===== config.mk =====
export PLATFORM = asap7
export DESIGN_NAME = depacketizer_flat
export DESIGN_NICKNAME = d
export VERILOG_FILES = /design/src/rtl/depacketizer_if.sv /design/src/rtl/depacketizer.sv /design/src/flat_wrapper.sv
export SDC_FILE = /design/constraint.sdc
export NUM_CORES = 1
export LEC_CHECK = 0
export ABC_AREA = 1
export BUFFER_PORTS_ARGS = -buffer_cell BUFx2_ASAP7_75t_R
export CORE_MARGIN = 2.5
export CORE_UTILIZATION = 54
export CORNER = TC
export DETAILED_ROUTE_END_ITERATION = 12
export GPL_TIMING_DRIVEN = 0
export HOLD_SLACK_MARGIN = 5.0
export PLACE_DENSITY = 0.78
export SLEW_MARGIN = 25
export SYNTH_ARGS = -nofsm -noshare
export SYNTH_HDL_FRONTEND = slang
export SYNTH_SLANG_ARGS = --single-unit

===== constraint.sdc =====
# times in ps, capacitances in fF
create_clock -name clk -period 290 [get_ports clk]
set_input_delay 0 -clock clk [delete_from_list [all_inputs] [get_ports clk]]
set_output_delay 0 -clock clk [all_outputs]
set_load 2 [all_outputs]

===== src/rtl/depacketizer_if.sv =====
// Camera packet stream bus: word input with its valid qualifier, plus the
// decoded pixel, framing, control/status and error outputs.
interface depacketizer_if #(
  parameter int LEN_W = 11
);
  logic [8:0]       in_word;
  logic             in_valid;
  logic [7:0]       pix_data;
  logic             pix_valid;
  logic             line_start;
  logic             line_end;
  logic [LEN_W-1:0] line_len;
  logic [9:0]       line_count;
  logic             frame_start;
  logic [7:0]       status_byte;
  logic             status_valid;
  logic [7:0]       ctrl_data;
  logic             ctrl_valid;
  logic             sync_locked;
  logic             err_sync;
  logic             err_len;

  // Producer of the packet stream / consumer of the decoded outputs
  modport master (
    output in_word, in_valid,
    input  pix_data, pix_valid, line_start, line_end, line_len, line_count,
           frame_start, status_byte, status_valid, ctrl_data, ctrl_valid,
           sync_locked, err_sync, err_len
  );

  // The depacketizer itself
  modport slave (
    input  in_word, in_valid,
    output pix_data, pix_valid, line_start, line_end, line_len, line_count,
           frame_start, status_byte, status_valid, ctrl_data, ctrl_valid,
           sync_locked, err_sync, err_len
  );
endinterface


===== src/rtl/depacketizer.sv =====
// Receive-side packet decoder: hunts for the 12-word sync header, checks the
// repeated type word, then splits the payload into a pixel stream (type 1FF)
// or a status/control stream (type 100). All outputs are registered, so the
// response to a word appears the cycle after it is sampled.
module depacketizer #(
  parameter int TYPE_LEN = 2,
  parameter int MAX_LEN  = 1023,
  parameter int LEN_W    = 11
) (
  input logic          clk,
  input logic          rst,
  depacketizer_if.slave bus
);

  localparam logic [2:0] S_HUNT      = 3'd0;
  localparam logic [2:0] S_HDR       = 3'd1;
  localparam logic [2:0] S_TYPE_WAIT = 3'd2;
  localparam logic [2:0] S_TYPE      = 3'd3;
  localparam logic [2:0] S_DATA      = 3'd4;
  localparam logic [2:0] S_CTRL      = 3'd5;

  localparam logic [8:0]       W_DATA     = 9'h1FF;
  localparam logic [8:0]       W_CTRL     = 9'h100;
  localparam logic [7:0]       TYPE_LEN_C = TYPE_LEN[7:0];
  localparam logic [LEN_W-1:0] MAX_LEN_C  = MAX_LEN[LEN_W-1:0];

  // Expected sync header word at position idx (all carry marker=1)
  function automatic logic [8:0] hdr_word(input logic [3:0] idx);
    case (idx)
      4'd0, 4'd6:  hdr_word = 9'h10A;
      4'd1, 4'd7:  hdr_word = 9'h101;
      4'd2, 4'd8:  hdr_word = 9'h102;
      4'd3, 4'd9:  hdr_word = 9'h103;
      4'd4, 4'd10: hdr_word = 9'h104;
      4'd5:        hdr_word = 9'h105;
      default:     hdr_word = 9'h1CC;
    endcase
  endfunction

  logic [2:0]       state_q, state_d;
  logic [3:0]       hdr_idx_q, hdr_idx_d;
  logic             is_data_q, is_data_d;
  logic [7:0]       type_cnt_q, type_cnt_d;
  logic [LEN_W-1:0] len_q, len_d;
  logic [7:0]       pix_data_q, pix_data_d;
  logic             pix_valid_q, pix_valid_d;
  logic             line_start_q, line_start_d;
  logic             line_end_q, line_end_d;
  logic [LEN_W-1:0] line_len_q, line_len_d;
  logic [9:0]       line_count_q, line_count_d;
  logic             frame_start_q, frame_start_d;
  logic [7:0]       status_byte_q, status_byte_d;
  logic             status_valid_q, status_valid_d;
  logic [7:0]       ctrl_data_q, ctrl_data_d;
  logic             ctrl_valid_q, ctrl_valid_d;
  logic             sync_locked_q, sync_locked_d;
  logic             err_sync_q, err_sync_d;
  logic             err_len_q, err_len_d;
  logic             enter_payload;
  logic             enter_data;
  logic [8:0]       w;

  assign w = bus.in_word;

  // Next-state and output decode for one sampled word
  always_comb begin
    state_d        = state_q;
    hdr_idx_d      = hdr_idx_q;
    is_data_d      = is_data_q;
    type_cnt_d     = type_cnt_q;
    len_d          = len_q;
    pix_data_d     = pix_data_q;
    pix_valid_d    = 1'b0;
    line_start_d   = 1'b0;
    line_end_d     = 1'b0;
    line_len_d     = line_len_q;
    line_count_d   = line_count_q;
    frame_start_d  = 1'b0;
    status_byte_d  = status_byte_q;
    status_valid_d = 1'b0;
    ctrl_data_d    = ctrl_data_q;
    ctrl_valid_d   = 1'b0;
    err_sync_d     = 1'b0;
    err_len_d      = 1'b0;
    enter_payload  = 1'b0;
    enter_data     = 1'b0;

    if (bus.in_valid) begin
      case (state_q)
        S_HUNT: begin
          if (w == hdr_word(4'd0)) begin
            state_d   = S_HDR;
            hdr_idx_d = 4'd1;
          end
        end
        S_HDR: begin
          if (w == hdr_word(hdr_idx_q)) begin
            if (hdr_idx_q == 4'd11) state_d = S_TYPE_WAIT;
            else                    hdr_idx_d = hdr_idx_q + 4'd1;
          end else if (w == hdr_word(4'd0)) begin
            // A mismatching word may itself begin a new header
            hdr_idx_d = 4'd1;
          end else begin
            state_d = S_HUNT;
          end
        end
        S_TYPE_WAIT: begin
          if (w == W_DATA || w == W_CTRL) begin
            is_data_d  = (w == W_DATA);
            type_cnt_d = 8'd1;
            if (TYPE_LEN_C == 8'd1) begin
              enter_payload = 1'b1;
              enter_data    = (w == W_DATA);
            end else begin
              state_d = S_TYPE;
            end
          end else if (w[8]) begin
            err_sync_d = 1'b1;
            state_d    = S_HUNT;
          end
        end
        S_TYPE: begin
          if (w == (is_data_q ? W_DATA : W_CTRL)) begin
            type_cnt_d = type_cnt_q + 8'd1;
            if (type_cnt_q + 8'd1 == TYPE_LEN_C) begin
              enter_payload = 1'b1;
              enter_data    = is_data_q;
            end
          end else begin
            err_sync_d = 1'b1;
            state_d    = S_HUNT;
          end
        end
        S_DATA: begin
          if (w[8]) begin
            if (len_q == MAX_LEN_C) begin
              err_len_d = 1'b1;
              state_d   = S_HUNT;
            end else begin
              pix_valid_d  = 1'b1;
              pix_data_d   = w[7:0];
              line_start_d = (len_q == '0);
              len_d        = len_q + 1'b1;
            end
          end else begin
            line_end_d   = 1'b1;
            line_len_d   = len_q;
            line_count_d = line_count_q + 10'd1;
            state_d      = S_HUNT;
          end
        end
        S_CTRL: begin
          if (w[8]) begin
            if (len_q == MAX_LEN_C) begin
              err_len_d = 1'b1;
              state_d   = S_HUNT;
            end else begin
              if (len_q == '0) begin
                status_byte_d  = w[7:0];
                status_valid_d = 1'b1;
              end else begin
                ctrl_data_d  = w[7:0];
                ctrl_valid_d = 1'b1;
              end
              len_d = len_q + 1'b1;
            end
          end else begin
            state_d = S_HUNT;
          end
        end
        default: state_d = S_HUNT;
      endcase

      if (enter_payload) begin
        len_d = '0;
        if (enter_data) begin
          state_d = S_DATA;
        end else begin
          state_d       = S_CTRL;
          frame_start_d = 1'b1;
          line_count_d  = 10'd0;
        end
      end
    end

    sync_locked_d = (state_d == S_TYPE_WAIT) || (state_d == S_TYPE) ||
                    (state_d == S_DATA) || (state_d == S_CTRL);
  end

  // State and output registers; reset discards any packet in flight
  always_ff @(posedge clk) begin
    if (rst) begin
      state_q        <= S_HUNT;
      hdr_idx_q      <= 4'd0;
      is_data_q      <= 1'b0;
      type_cnt_q     <= 8'd0;
      len_q          <= '0;
      pix_data_q     <= 8'd0;
      pix_valid_q    <= 1'b0;
      line_start_q   <= 1'b0;
      line_end_q     <= 1'b0;
      line_len_q     <= '0;
      line_count_q   <= 10'd0;
      frame_start_q  <= 1'b0;
      status_byte_q  <= 8'd0;
      status_valid_q <= 1'b0;
      ctrl_data_q    <= 8'd0;
      ctrl_valid_q   <= 1'b0;
      sync_locked_q  <= 1'b0;
      err_sync_q     <= 1'b0;
      err_len_q      <= 1'b0;
    end else begin
      state_q        <= state_d;
      hdr_idx_q      <= hdr_idx_d;
      is_data_q      <= is_data_d;
      type_cnt_q     <= type_cnt_d;
      len_q          <= len_d;
      pix_data_q     <= pix_data_d;
      pix_valid_q    <= pix_valid_d;
      line_start_q   <= line_start_d;
      line_end_q     <= line_end_d;
      line_len_q     <= line_len_d;
      line_count_q   <= line_count_d;
      frame_start_q  <= frame_start_d;
      status_byte_q  <= status_byte_d;
      status_valid_q <= status_valid_d;
      ctrl_data_q    <= ctrl_data_d;
      ctrl_valid_q   <= ctrl_valid_d;
      sync_locked_q  <= sync_locked_d;
      err_sync_q     <= err_sync_d;
      err_len_q      <= err_len_d;
    end
  end

  assign bus.pix_data     = pix_data_q;
  assign bus.pix_valid    = pix_valid_q;
  assign bus.line_start   = line_start_q;
  assign bus.line_end     = line_end_q;
  assign bus.line_len     = line_len_q;
  assign bus.line_count   = line_count_q;
  assign bus.frame_start  = frame_start_q;
  assign bus.status_byte  = status_byte_q;
  assign bus.status_valid = status_valid_q;
  assign bus.ctrl_data    = ctrl_data_q;
  assign bus.ctrl_valid   = ctrl_valid_q;
  assign bus.sync_locked  = sync_locked_q;
  assign bus.err_sync     = err_sync_q;
  assign bus.err_len      = err_len_q;

endmodule


===== src/flat_wrapper.sv =====
// flat-port wrapper written by rule: the top's interface ports become plain ports
module depacketizer_flat 
#(
  parameter int TYPE_LEN = 2,
  parameter int MAX_LEN  = 1023,
  parameter int LEN_W    = 11
)
  (clk, rst, bus_in_word, bus_in_valid, bus_pix_data, bus_pix_valid, bus_line_start, bus_line_end, bus_line_len, bus_line_count, bus_frame_start, bus_status_byte, bus_status_valid, bus_ctrl_data, bus_ctrl_valid, bus_sync_locked, bus_err_sync, bus_err_len);
  depacketizer_if #(.LEN_W(LEN_W)) bus_i ();
  input logic clk;
  input logic rst;
  input wire logic [$bits(bus_i.in_word)-1:0] bus_in_word;
  input wire logic [$bits(bus_i.in_valid)-1:0] bus_in_valid;
  output wire logic [$bits(bus_i.pix_data)-1:0] bus_pix_data;
  output wire logic [$bits(bus_i.pix_valid)-1:0] bus_pix_valid;
  output wire logic [$bits(bus_i.line_start)-1:0] bus_line_start;
  output wire logic [$bits(bus_i.line_end)-1:0] bus_line_end;
  output wire logic [$bits(bus_i.line_len)-1:0] bus_line_len;
  output wire logic [$bits(bus_i.line_count)-1:0] bus_line_count;
  output wire logic [$bits(bus_i.frame_start)-1:0] bus_frame_start;
  output wire logic [$bits(bus_i.status_byte)-1:0] bus_status_byte;
  output wire logic [$bits(bus_i.status_valid)-1:0] bus_status_valid;
  output wire logic [$bits(bus_i.ctrl_data)-1:0] bus_ctrl_data;
  output wire logic [$bits(bus_i.ctrl_valid)-1:0] bus_ctrl_valid;
  output wire logic [$bits(bus_i.sync_locked)-1:0] bus_sync_locked;
  output wire logic [$bits(bus_i.err_sync)-1:0] bus_err_sync;
  output wire logic [$bits(bus_i.err_len)-1:0] bus_err_len;
  assign bus_i.in_word = bus_in_word;
  assign bus_i.in_valid = bus_in_valid;
  assign bus_pix_data = bus_i.pix_data;
  assign bus_pix_valid = bus_i.pix_valid;
  assign bus_line_start = bus_i.line_start;
  assign bus_line_end = bus_i.line_end;
  assign bus_line_len = bus_i.line_len;
  assign bus_line_count = bus_i.line_count;
  assign bus_frame_start = bus_i.frame_start;
  assign bus_status_byte = bus_i.status_byte;
  assign bus_status_valid = bus_i.status_valid;
  assign bus_ctrl_data = bus_i.ctrl_data;
  assign bus_ctrl_valid = bus_i.ctrl_valid;
  assign bus_sync_locked = bus_i.sync_locked;
  assign bus_err_sync = bus_i.err_sync;
  assign bus_err_len = bus_i.err_len;
  depacketizer #(.TYPE_LEN(TYPE_LEN), .MAX_LEN(MAX_LEN), .LEN_W(LEN_W)) u_core (.clk(clk), .rst(rst), .bus(bus_i));
endmodule

After elaboration in Yosys (flattened, before gate mapping)
Memories as Yosys holds them, arrays and structs flattened. A register that Yosys moved wholly into a read port is not among the register bits.
Index checks and enable logic that the tools add are counted.
- output and inout port bits: 54
- register bits after elaboration: 81
- logic and storage cells: 130
- memories: 1
- input port bits: 12
- ROM bits: 96
- $add $sub $neg: 4
- equality and inequality tests: 21
- bitwise operators: 8
- muxes and demuxes: 51
- reduce and logical (&&, ||, !) cells: 26
- memories (memory ; depth ; width ; rd ports ; clocked after Yosys merged registers in ; wr ports ; line ; text):
    (no name shown) ; 16 ; 6 ; 1 ; 1 ; 0 ; depacketizer.sv:29 ; case (idx)
- operators by type and width (cell ; number):
    $mux 11 ; 4
    $mux 10 ; 4
    $mux 3 ; 11
    $eq 9x9->1 const B ; 3
    $mux 8 ; 3
    $mux 4 ; 5
    $eq 9x9->1 ; 2
    $mux 1 ; 18
    $mux 9 ; 2
    $pmux 8 s2 ; 1
    $pmux 3 s5 ; 1
    $eq 3x2->1 const B ; 4
    $eq 3x3->1 const B ; 4
    $reduce_and 4->1 ; 3
    $add 11x1->11 const B ; 1
    $eq 11x10->1 const B ; 1
    $logic_not 11->1 ; 1
    $add 10x1->10 const B ; 1
    $reduce_and 5->1 ; 2
    $reduce_or 5->1 ; 2
    $reduce_and 3->1 ; 3
    $add 8x1->8 const B ; 1
    $eq 8x2->1 const B ; 1
    $not 1->1 ; 8
    14 further kinds ; 24

Logic depth before layout (Yosys ltp)
Gate-level depths: netlist of run 1.
- depth in word-level cells: 13
- depth in mapped cells: 14
- gate-level depth less buffers: 13

Worst setup path before layout of run 1
Ideal clock, no wire load.
- kind: reg-to-reg
- start point: register u_core.type_cnt_q[1]
- end point: register u_core.line_count_q[0], in the netlist u_core.bus.line_count[0]
- library setup time: 19.2 ps
- stages on the path, launching flop included: 10
- period minus slack after synthesis: 332.6 ps
- path slack: -42.6 ps
- buffers on the path: 0
- data arrival time: 313.4 ps
- data required time: 270.8 ps
- path through: DFFHQNx1 NOR2x1 INVx1 OR3x1 XOR2x2 INVx2 NAND2x2 NOR2x1 AOI21x1 AND2x2
- word-level cells in the longest chain between the ends: 8
- elaborated cells on any way between the ends: 12
- those cells by class: add/sub: 1; eq/ne: 1; mux: 10
- RTL lines (item ; line ; text):
    from (decl) ; depacketizer.sv:43 ; logic [7:0] type_cnt_q, type_cnt_d;
    from (signal assigned) ; depacketizer.sv:216 ; type_cnt_q <= type_cnt_d;
    $add 8x1->8 * ; depacketizer.sv:125 ; if (type_cnt_q + 8'd1 == TYPE_LEN_C) begin
    $eq 8x2->1 * ; depacketizer.sv:125 ;
    $mux 1 ; depacketizer.sv:125 ;
    $mux 1 ; depacketizer.sv:123 ; if (w == (is_data_q ? W_DATA : W_CTRL)) begin
    $mux 1 ; depacketizer.sv:89 ; case (state_q)
    $mux 1 ; depacketizer.sv:88 ; if (bus.in_valid) begin
    $mux 10 ; depacketizer.sv:176 ; if (enter_data) begin
    $mux 10 * ; depacketizer.sv:174 ; if (enter_payload) begin
    to (signal assigned) ; depacketizer.sv:223 ; line_count_q <= line_count_d;
    to (decl) ; depacketizer.sv:50 ; logic [9:0] line_count_q, line_count_d;
Mark *: on every way between the ends. The rest lies on a longest branch, timed or not. The select of a mux whose other input is x is not followed.
A chain may end at the register's enable or synchronous reset.

Final worst setup path of run 1
- start point: register u_core.len_q[0]
- end point: register u_core.len_q[5]
- word-level cells in the longest chain between the ends: 5
- elaborated cells on any way between the ends: 8
- those cells by class: add/sub: 1; eq/ne: 2; mux: 4; reduce/logical: 1
- RTL lines (item ; line ; text):
    from (decl) ; depacketizer.sv:44 ; logic [LEN_W-1:0] len_q, len_d;
    from (signal assigned) ; depacketizer.sv:217 ; len_q <= len_d;
    $add 11x1->11 ; depacketizer.sv:143, depacketizer.sv:165 ;
    $mux 11 ; depacketizer.sv:136, depacketizer.sv:154 ;
    $mux 11 ; depacketizer.sv:153 ; if (w[8]) begin
    $mux 11 ; -- ;
    $mux 11 ; depacketizer.sv:174 ;
Parallel ways exist; a longest one is shown, timed or not. The select of a mux whose other input is x is not followed.

==> flow_metrics.tcl, run 1 <==
set metrics [dict create \
    status "complete, but fails checks" \
    violations "setup timing" \
    yosys_register_bits 86 \
    start_util_pct 55.7 \
    endpoint_kind "flop" \
    async_flop_share_pct 0 \
    synth_cell_type_count 37 \
    coreArea_um2 138 \
    grt_overflow 0 \
    htree_levels 3 \
    cts_root_buf "BUFx4" \
    fp.dieH_um 16.9 \
    clk_pin_slew_ps 30 \
    syn_to_final_growth_pct 29.7 \
    dp_hpwl_um 1230 \
    synth.most_common_cell "INVx1" \
    synthTopCellsByArea "DFFHQNx1, NAND2x1, NOR2x1, AOI21x1, INVx1" \
    design_area_um2 99.6 \
    routabilityCongestion 0.590 \
    grt_pass1_wl_um 2740 \
    drc 0 \
    dr.pass1.iters 4 \
    track_usage_pct 7.37 \
    cap_violations 0 \
    cpMaxStageDelayCell "DFFHQNx1" \
    cts_tree "done" \
    vias 5975 \
    synth_area_per_cell_um2 0.124 \
    clock_skew_ps 5.79 \
    drt_iter0_drc 170 \
    tns_ps -1176 \
    crit_path_start_kind "flop" \
    fmax_mhz 3100 \
    synth_cells 622 \
    power_density_mw_per_mm2 6590 \
    p_clk_share_pct 39.0 \
    yosysWarningCount 1 \
    period_minus_slack_ps 322 \
    yosysSeqAreaShare_pct 32.6 \
    cts_sinks 86 \
    finalCritPeriodShare_pct 111 \
    io_pins 66 \
    synth_top_area_share_pct 32.6 \
    clk_latency_ps 69 \
    drive_above_1_share_pct 46.9 \
    hold_class "primary input to flop" \
    nets 817 \
    synth_area_leader_cell "DFFHQNx1" \
    die_w_um 16.9 \
    routed_wirelength_um 1810 \
    grt_max_degree 17 \
    tightest_slew_ps 78.1 \
    crit_type "flop to flop" \
    slowest_delay_ps 57 \
    numPortBuffers 55 \
    grt_pass1_vias 5462 \
    setup_viol 57 \
    insertedDiodeCount 0 \
    cts_buffers 9 \
    p_sw_share_pct 26.2 \
    p_seq_share_pct 53.0 \
    critPathMaxFanout 8 \
    fin_ws_ps -32.3 \
    crit_top_cell "OAI21x1" \
    required_ps 345 \
    peakVddDrop_v 0.00302 \
    clk_path_buf_depth 2 \
    hold_violations 0 \
    grt_setup_unrepaired "yes" \
    p_comb_share_pct 8.0 \
    worstPathArrival_ps 377 \
    syn_nets 634 \
    p_total_uw 657 \
    ant_nets 0 \
    report.final.slew_viol_count 0 \
    synthFlopType "DFFHQNx1" \
    die-area_um2 287 \
    nFillCells 642 \
    vias_per_cell 6.67 \
    slew_headroom_pct 75.6 \
    p_switching_uw 172 \
    rows 43 \
    wl_per_cell_um 2.02 \
    power_leakage_uw 0.111 \
    netlist_area_um2 76.9 \
    synth_commonest_cells "INVx1, DFFHQNx1, NAND2x1" \
    worstPathCellList "BUFx6f -> NOR2x2 -> AND3x4 -> NAND2x2 -> NOR2x2 -> NAND3x2 -> OAI21x1 -> OAI21x1 -> NAND2x2 -> BUFx6f -> OAI21x1 -> AOI21x1" \
    p_int_uw 485 \
    postPlaceCellArea_um2 83.9 \
]
-- area by class of cell --
cell class              count  area [um^2]  share of cell area [%]
multi-input cells         399         46.6                    46.8
inverters                 111         5.45                    5.47
flip-flops and latches     86         25.1                    25.2
repair inverters            1        0.146                   0.146
well taps                  86         2.51                    2.52
plain buffers              28         3.12                    3.13
repair buffers            169         14.2                    14.2
clock buffers              11         1.56                    1.57
clock inverters             5        0.962                   0.966
-- per-layer routing --
layer / routed length, um / share of wire, % / track usage, % / vias up
M5: 50 / 2.8 / 1.91 / 2
M2: 655 / 36 / 16.2 / 3232
M6: 0 / 0 / 0 / 2
M3: 931 / 51 / 15.4 / 346
M7: 0 / 0 / 0 / -
M1: - / - / - / 2332
M4: 173 / 9.6 / 2.02 / 61
-- flip-flops by register name (all words and copies together) (netlist names), 3 cells and up, named ones only --
name / cells
u_core.bus.ctrl_data: 8
u_core.bus.line_count: 10
u_core.bus.line_len: 11
u_core.bus.pix_data: 8
u_core.bus.status_byte: 8
u_core.hdr_idx_q: 4
u_core.len_q: 11
u_core.state_q: 3
u_core.type_cnt_q: 8
-- final timing paths --
| kind | start | to | slack (ps) | depth (start not counted) |
|---|---|---|---|---|
| setup reg to reg | u_core.len_q[0]$_SDFFE_PP0P_ | u_core.len_q[5]$_SDFFE_PP0P_ | -32 | 12 |
| hold / removal | bus_in_word[8] | u_core.bus.line_end$_SDFF_PP0_ | 11 | 5 |
| hold reg to reg | u_core.len_q[10]$_SDFFE_PP0P_ | u_core.len_q[10]$_SDFFE_PP0P_ | 63 | 1 |
| setup / recovery | u_core.len_q[0]$_SDFFE_PP0P_ | u_core.len_q[5]$_SDFFE_PP0P_ | -32 | 12 |
-- through the flow --
step | setup WS, ps | util, % | hold WS (ps) | cells
after floorplan | -31.1 | - | 29.6 | 622
after global placement | -59.4 | 60.8 | 34.1 | 763
after detailed placement | -65.6 | 60.8 | 34.7 | 763
after CTS | -26.0 | 69.4 | 6.40 | 876
after global routing | -43.0 | 72.2 | 10.7 | 896
final | -32.3 | 72.2 | 11.5 | 896
-- cells in the final DEF, fill, tap and decap left out, drive strengths merged --
master and n:
AND5 4, OA211 22, NOR3 8, CKINVDC 2, OR4 2, AOI21 44
NAND2 76, NOR2 72, AOI211 3, BUF 208, OR2 1, NAND3 18
AND2 25, AOI22 2, AO21 10, DFFHQN 86, INV 115, OA21 28
OR3 3, XOR2 15, AND3 20, AND4 5, XNOR2 3, OAI21 38
-- critical path: cells and delay by family, from the launching register on --
family,cells,cell delay (ps)
AND/OR/NAND/NOR,6,106
flip-flops,1,57
AO/OA/AOI/OAI,4,89
buffers and inverters,2,51
-- repair_timing --
item,4_1_cts,5_1_grt
resized for setup,21,32
setup buffers,62,19
hold buffers,32,0
gates cloned,3,1
pin swaps,48,47
hold endpoints to repair,51,0
endpoints found under the setup margin,64,68
-- power groups by stage --
| stage | clock, uW | combinational (uW) | sequential, uW |
|---|---|---|---|
| after floorplan | 0 | 35.1 | 364 |
| after global placement | 0 | 40.3 | 364 |
| after detailed placement | 0 | 40.7 | 364 |
| after CTS | 257 | 49.3 | 348 |
| after global routing | 268 | 54.6 | 348 |
| final | 256 | 52.7 | 348 |
-- logic make-up (layout without fill, tap and decap cells) --
family | after synthesis | after routing | share of synthesized area, %
AND/OR/NAND/NOR | 233 | 234 | 31.8
AO/OA/AOI/OAI | 146 | 147 | 21.6
buffers and inverters | 139 | 325 | 10.3
flip-flops | 86 | 86 | 32.6
XOR/XNOR | 18 | 18 | 3.76
(Power assumes the default switching activity.)
==> run 2, diff against run 1 <==
- CORE_UTILIZATION: 54 -> 60
- PLACE_DENSITY: 0.78 -> 0.82
- clock period: 290 -> 310 ps (I/O delays scaled with it)
==> flow_metrics.tcl, run 2 (synthesis gave the netlist of run 1 again) <==
set metrics [dict create \
    status "complete, but fails checks" \
    violations "setup timing" \
    grt_overflow 0 \
    grt_pass1_vias 5346 \
    ant_nets 0 \
    vias_per_cell 6.55 \
    grt_pass1_wl_um 2580 \
    crit_path_start_kind "flop" \
    mostFrequentLayoutCell "BUFx2" \
    hold_class "primary input to flop" \
    pre_cts_slack_ps -44.7 \
    die-area_um2 266 \
    dr.pass1.iters 5 \
    endpoint_kind "flop" \
    die_w_um 16.3 \
    postPlaceCellArea_um2 83.7 \
    cts_tree "done" \
    nets 806 \
    p_total_uw 568 \
    setup_viol 21 \
    power_leakage_uw 0.105 \
    fin_ws_ps -8.52 \
    peakVddDrop_v 0.00553 \
    insertedDiodeCount 0 \
    clk_latency_ps 65 \
    coreArea_um2 124 \
    fp.dieH_um 16.3 \
    wl_per_cell_um 1.92 \
    finalCritPeriodShare_pct 103 \
    rows 41 \
    htree_levels 3 \
    numPortBuffers 55 \
    track_usage_pct 7.43 \
    fmax_mhz 3140 \
    dp_hpwl_um 1210 \
    start_util_pct 61.8 \
    drc 0 \
    cts_sinks 86 \
    crit_type "flop to flop" \
    routabilityCongestion 0.570 \
    nFillCells 561 \
    drt_iter0_drc 93 \
    worstPathArrival_ps 370 \
    critPathMaxFanout 4 \
    hold_violations 0 \
    period_minus_slack_ps 319 \
    syn_to_final_growth_pct 24.7 \
    vias 5768 \
    final_cell_mix "BUFx2, INVx1, DFFHQNx1, BUFx3" \
    slew_headroom_pct 74.1 \
    routed_wirelength_um 1690 \
    cts_root_buf "BUFx4" \
    cap_violations 0 \
    report.final.slew_viol_count 0 \
    design_area_um2 95.9 \
    grt_setup_unrepaired "yes" \
    cts_buffers 9 \
    clk_path_buf_depth 2 \
    tightest_slew_ps 82.9 \
    clock_skew_ps 4.03 \
    drive_above_1_share_pct 44.9 \
    required_ps 362 \
    grt_max_degree 15 \
    clk_pin_slew_ps 27 \
    tns_ps -93.7 \
    io_pins 66 \
    power_density_mw_per_mm2 5930 \
]
-- run 2: stage by stage --
| stage | utilization [%] | cells | hold slack [ps] |
|---|---|---|---|
| after floorplan | - | 622 | 29.6 |
| after global placement | 67.3 | 759 | 32.9 |
| after detailed placement | 67.3 | 759 | 33.6 |
| after CTS | 74.7 | 858 | 8.56 |
| after global routing | 77.1 | 881 | 8.13 |
| final | 77.1 | 881 | 11.2 |
-- run 2: worst paths after layout --
check                                    startpoint                                endpoint  slack (ps)  depth (start not counted)
min                                             rst        u_core.hdr_idx_q[3]$_SDFFE_PP0P_          11                          5
min reg2reg  u_core.bus.status_byte[5]$_SDFFE_PP0P_  u_core.bus.status_byte[5]$_SDFFE_PP0P_          62                          3
max reg2reg            u_core.len_q[0]$_SDFFE_PP0P_  u_core.bus.status_byte[0]$_SDFFE_PP0P_          -9                         12
max                    u_core.len_q[0]$_SDFFE_PP0P_  u_core.bus.status_byte[0]$_SDFFE_PP0P_          -9                         12
-- run 2: report_power, final --
group | switching (uW) | internal, uW | total, uW
registers | 0.0196 | 326 | 326
logic | 28.3 | 18.4 | 46.8
clock network | 116 | 79.1 | 195
total | 145 | 423 | 568
-- run 2: routing by layer --
metal | wire length [um] | GRT usage, %
M2 | 621 | 15.6
M3 | 827 | 15.1
M4 | 151 | 2.38
M5 | 88 | 3.14
M6 | 0 | 0
M7 | 0 | 0
-- run 2: cell type report --
cell class | instances | area, um^2 | area share, %
Tap cell | 82 | 2.39 | 2.49
Inverter | 111 | 5.35 | 5.58
Multi-Input combinational cell | 398 | 44.9 | 46.9
Clock buffer | 12 | 1.27 | 1.32
Sequential cell | 86 | 25.2 | 26.2
Timing Repair Buffer | 160 | 13.4 | 13.9
Buffer | 28 | 3.05 | 3.18
Clock inverter | 4 | 0.365 | 0.380
-- run 2: timing repair --
action,in CTS,in global routing
hold buffers,32,0
setup endpoints to repair,59,48
hold endpoints to repair,53,0
gates resized for setup,13,21
setup buffers,50,22
pin swaps,20,33
cloned,1,1
-- run 2: worst max-delay path, cell delays in order (launching register included) --
cell      delay (ps)
DFFHQNx1          57
BUFx6f            24
NOR2x2            12
AND3x4            29
NAND2x2           12
NOR2x2            15
NAND3x2           13
OAI21x1           28
NOR2x1            26
NAND2x2           34
BUFx6f            26
OAI21x1           12
AOI21x1           13
==> run 3, diff against run 2 <==
- REMOVE_ABC_BUFFERS: not set -> 1
==> flow_metrics.tcl, run 3 (synthesis gave the netlist of run 1 again) <==
set metrics [dict create \
    track_usage_pct 7.39 \
    die-area_um2 266 \
    slew_headroom_pct 44.5 \
    ant_nets 0 \
    drc 0 \
    grt_max_degree 28 \
    setup_viol 20 \
    start_util_pct 61.8 \
    cap_violations 0 \
    required_ps 367 \
    slowest_delay_ps 67 \
    grt_setup_unrepaired "yes" \
    violations "setup timing" \
    wl_per_cell_um 1.94 \
    grt_pass1_wl_um 2560 \
    clk_path_buf_depth 2 \
    htree_levels 3 \
    fp.dieH_um 16.3 \
    status "complete, but fails checks" \
    power_leakage_uw 0.0998 \
    period_minus_slack_ps 318 \
    report.final.slew_viol_count 0 \
    die_w_um 16.3 \
    cts_root_buf "BUFx4" \
    drive_above_1_share_pct 42.9 \
    fin_ws_ps -8.15 \
    clk_latency_ps 69 \
    dp_hpwl_um 1130 \
    worst-path-buf-inv 3 \
    worstPathArrival_ps 375 \
    crit_path_start_kind "flop" \
    worst_hold_slack_ps 7.65 \
    syn_to_final_growth_pct 21.3 \
    power_density_mw_per_mm2 6130 \
    io_pins 66 \
    crit_type "flop to flop" \
    drt_iter0_drc 70 \
    clk_pin_slew_ps 30 \
    numPortBuffers 65 \
    fin_util_pct 75.0 \
    endpoint_kind "flop" \
    design_area_um2 93.2 \
    cts_sinks 86 \
    insertedDiodeCount 0 \
    hold_class "primary input to flop" \
    postPlaceCellArea_um2 81.5 \
    hold_violations 0 \
    mostFrequentLayoutCell "INVx1" \
    tightest_slew_ps 178 \
    cts_buffers 9 \
    cts_tree "done" \
    grt_pass1_vias 5212 \
    critPathMaxFanout 7 \
    routed_wirelength_um 1660 \
    dr.pass1.iters 4 \
    final_cell_mix "INVx1, BUFx2, DFFHQNx1, NAND2x1" \
    coreArea_um2 124 \
    finalCritPeriodShare_pct 103 \
    grt_overflow 0 \
    nets 781 \
    vias_per_cell 6.64 \
    fmax_mhz 3140 \
    peakVddDrop_v 0.00545 \
    vias 5687 \
    clock_skew_ps 5.19 \
    worstPathCellList "BUFx3 -> INVx2 -> AND4x1 -> NAND2x1 -> AOI21x1 -> NAND3x2 -> OAI21x1 -> NAND2x2 -> BUFx6f -> OA21x2 -> NOR2x1" \
    routabilityCongestion 0.577 \
    cpMaxStageDelayCell "DFFHQNx1" \
    critPathTopFamily "simple AND/OR/NAND/NOR gates" \
    rows 41 \
]
## run 3: cell types whose count changed in the layout (fill, tap and decap cells not counted), sizes merged
cell / before / now
CKINVDC: 0 / 2
INV: 115 / 116
BUF: 200 / 172
## run 3: layer usage
metal  global-route usage (%)  up-vias  routed length (um)
M4                       2.35       40                 155
M1                          -     2270                   -
M3                       15.6      302                 847
M7                          0        -                   0
M2                       15.8     3075                 616
M6                          0        0                   0
M5                       1.96        0                  38
## run 3: worst register-to-register path, stage by stage (launching register included)
cell,delay [ps]
DFFHQNx1,67
BUFx3,29
INVx2,9
AND4x1,31
NAND2x1,12
AOI21x1,24
NAND3x2,20
OAI21x1,28
NAND2x2,22
BUFx6f,28
OA21x2,27
NOR2x1,9
## run 3: worst paths after layout
path	from	end	slack [ps]	cells past startpoint
min	bus_in_word[8]	u_core.bus.err_len$_SDFF_PP0_	8	4
max reg2reg	u_core.type_cnt_q[0]$_SDFFE_PP0P_	u_core.len_q[8]$_SDFFE_PP0P_	-8	11
max	u_core.type_cnt_q[0]$_SDFFE_PP0P_	u_core.len_q[8]$_SDFFE_PP0P_	-8	11
min reg2reg	u_core.bus.status_byte[1]$_SDFFE_PP0P_	u_core.bus.status_byte[1]$_SDFFE_PP0P_	64	3
## run 3: what timing repair did
action / CTS / global route
gates resized for setup: 23 / 10
hold endpoints to repair: 45 / 1
endpoints found under the setup margin: 67 / 50
pin swaps: 35 / 34
hold buffers: 25 / 1
cloned: 1 / 1
setup buffers: 53 / 17
## run 3: layout make-up
| class | instances | area, um^2 |
|---|---|---|
| Clock buffer | 9 | 0.919 |
| Multi-Input combinational cell | 398 | 44.5 |
| Fill cell | 553 | 31.1 |
| Inverter | 111 | 5.34 |
| Sequential cell | 86 | 25.2 |
| Timing Repair Buffer | 163 | 13.7 |
| Tap cell | 82 | 2.39 |
| Clock inverter | 7 | 1.20 |
## run 3: power breakdown
part           switching [uW]  internal, uW
Clock                     136          68.5
Sequential             0.0213           326
Combinational            26.7          15.1
## run 3: per-stage QoR
stage / cells / setup TNS [ps] / worst slack, ps / total power, uW
floorplan: 594 / -1148 / -39.2 / 361
global placement: 741 / -3809 / -116 / 374
detailed placement: 742 / -2904 / -67.0 / 375
CTS: 837 / -23.1 / -5.56 / 573
global route: 856 / -336 / -18.4 / 586
finish: 856 / -61.7 / -8.15 / 572
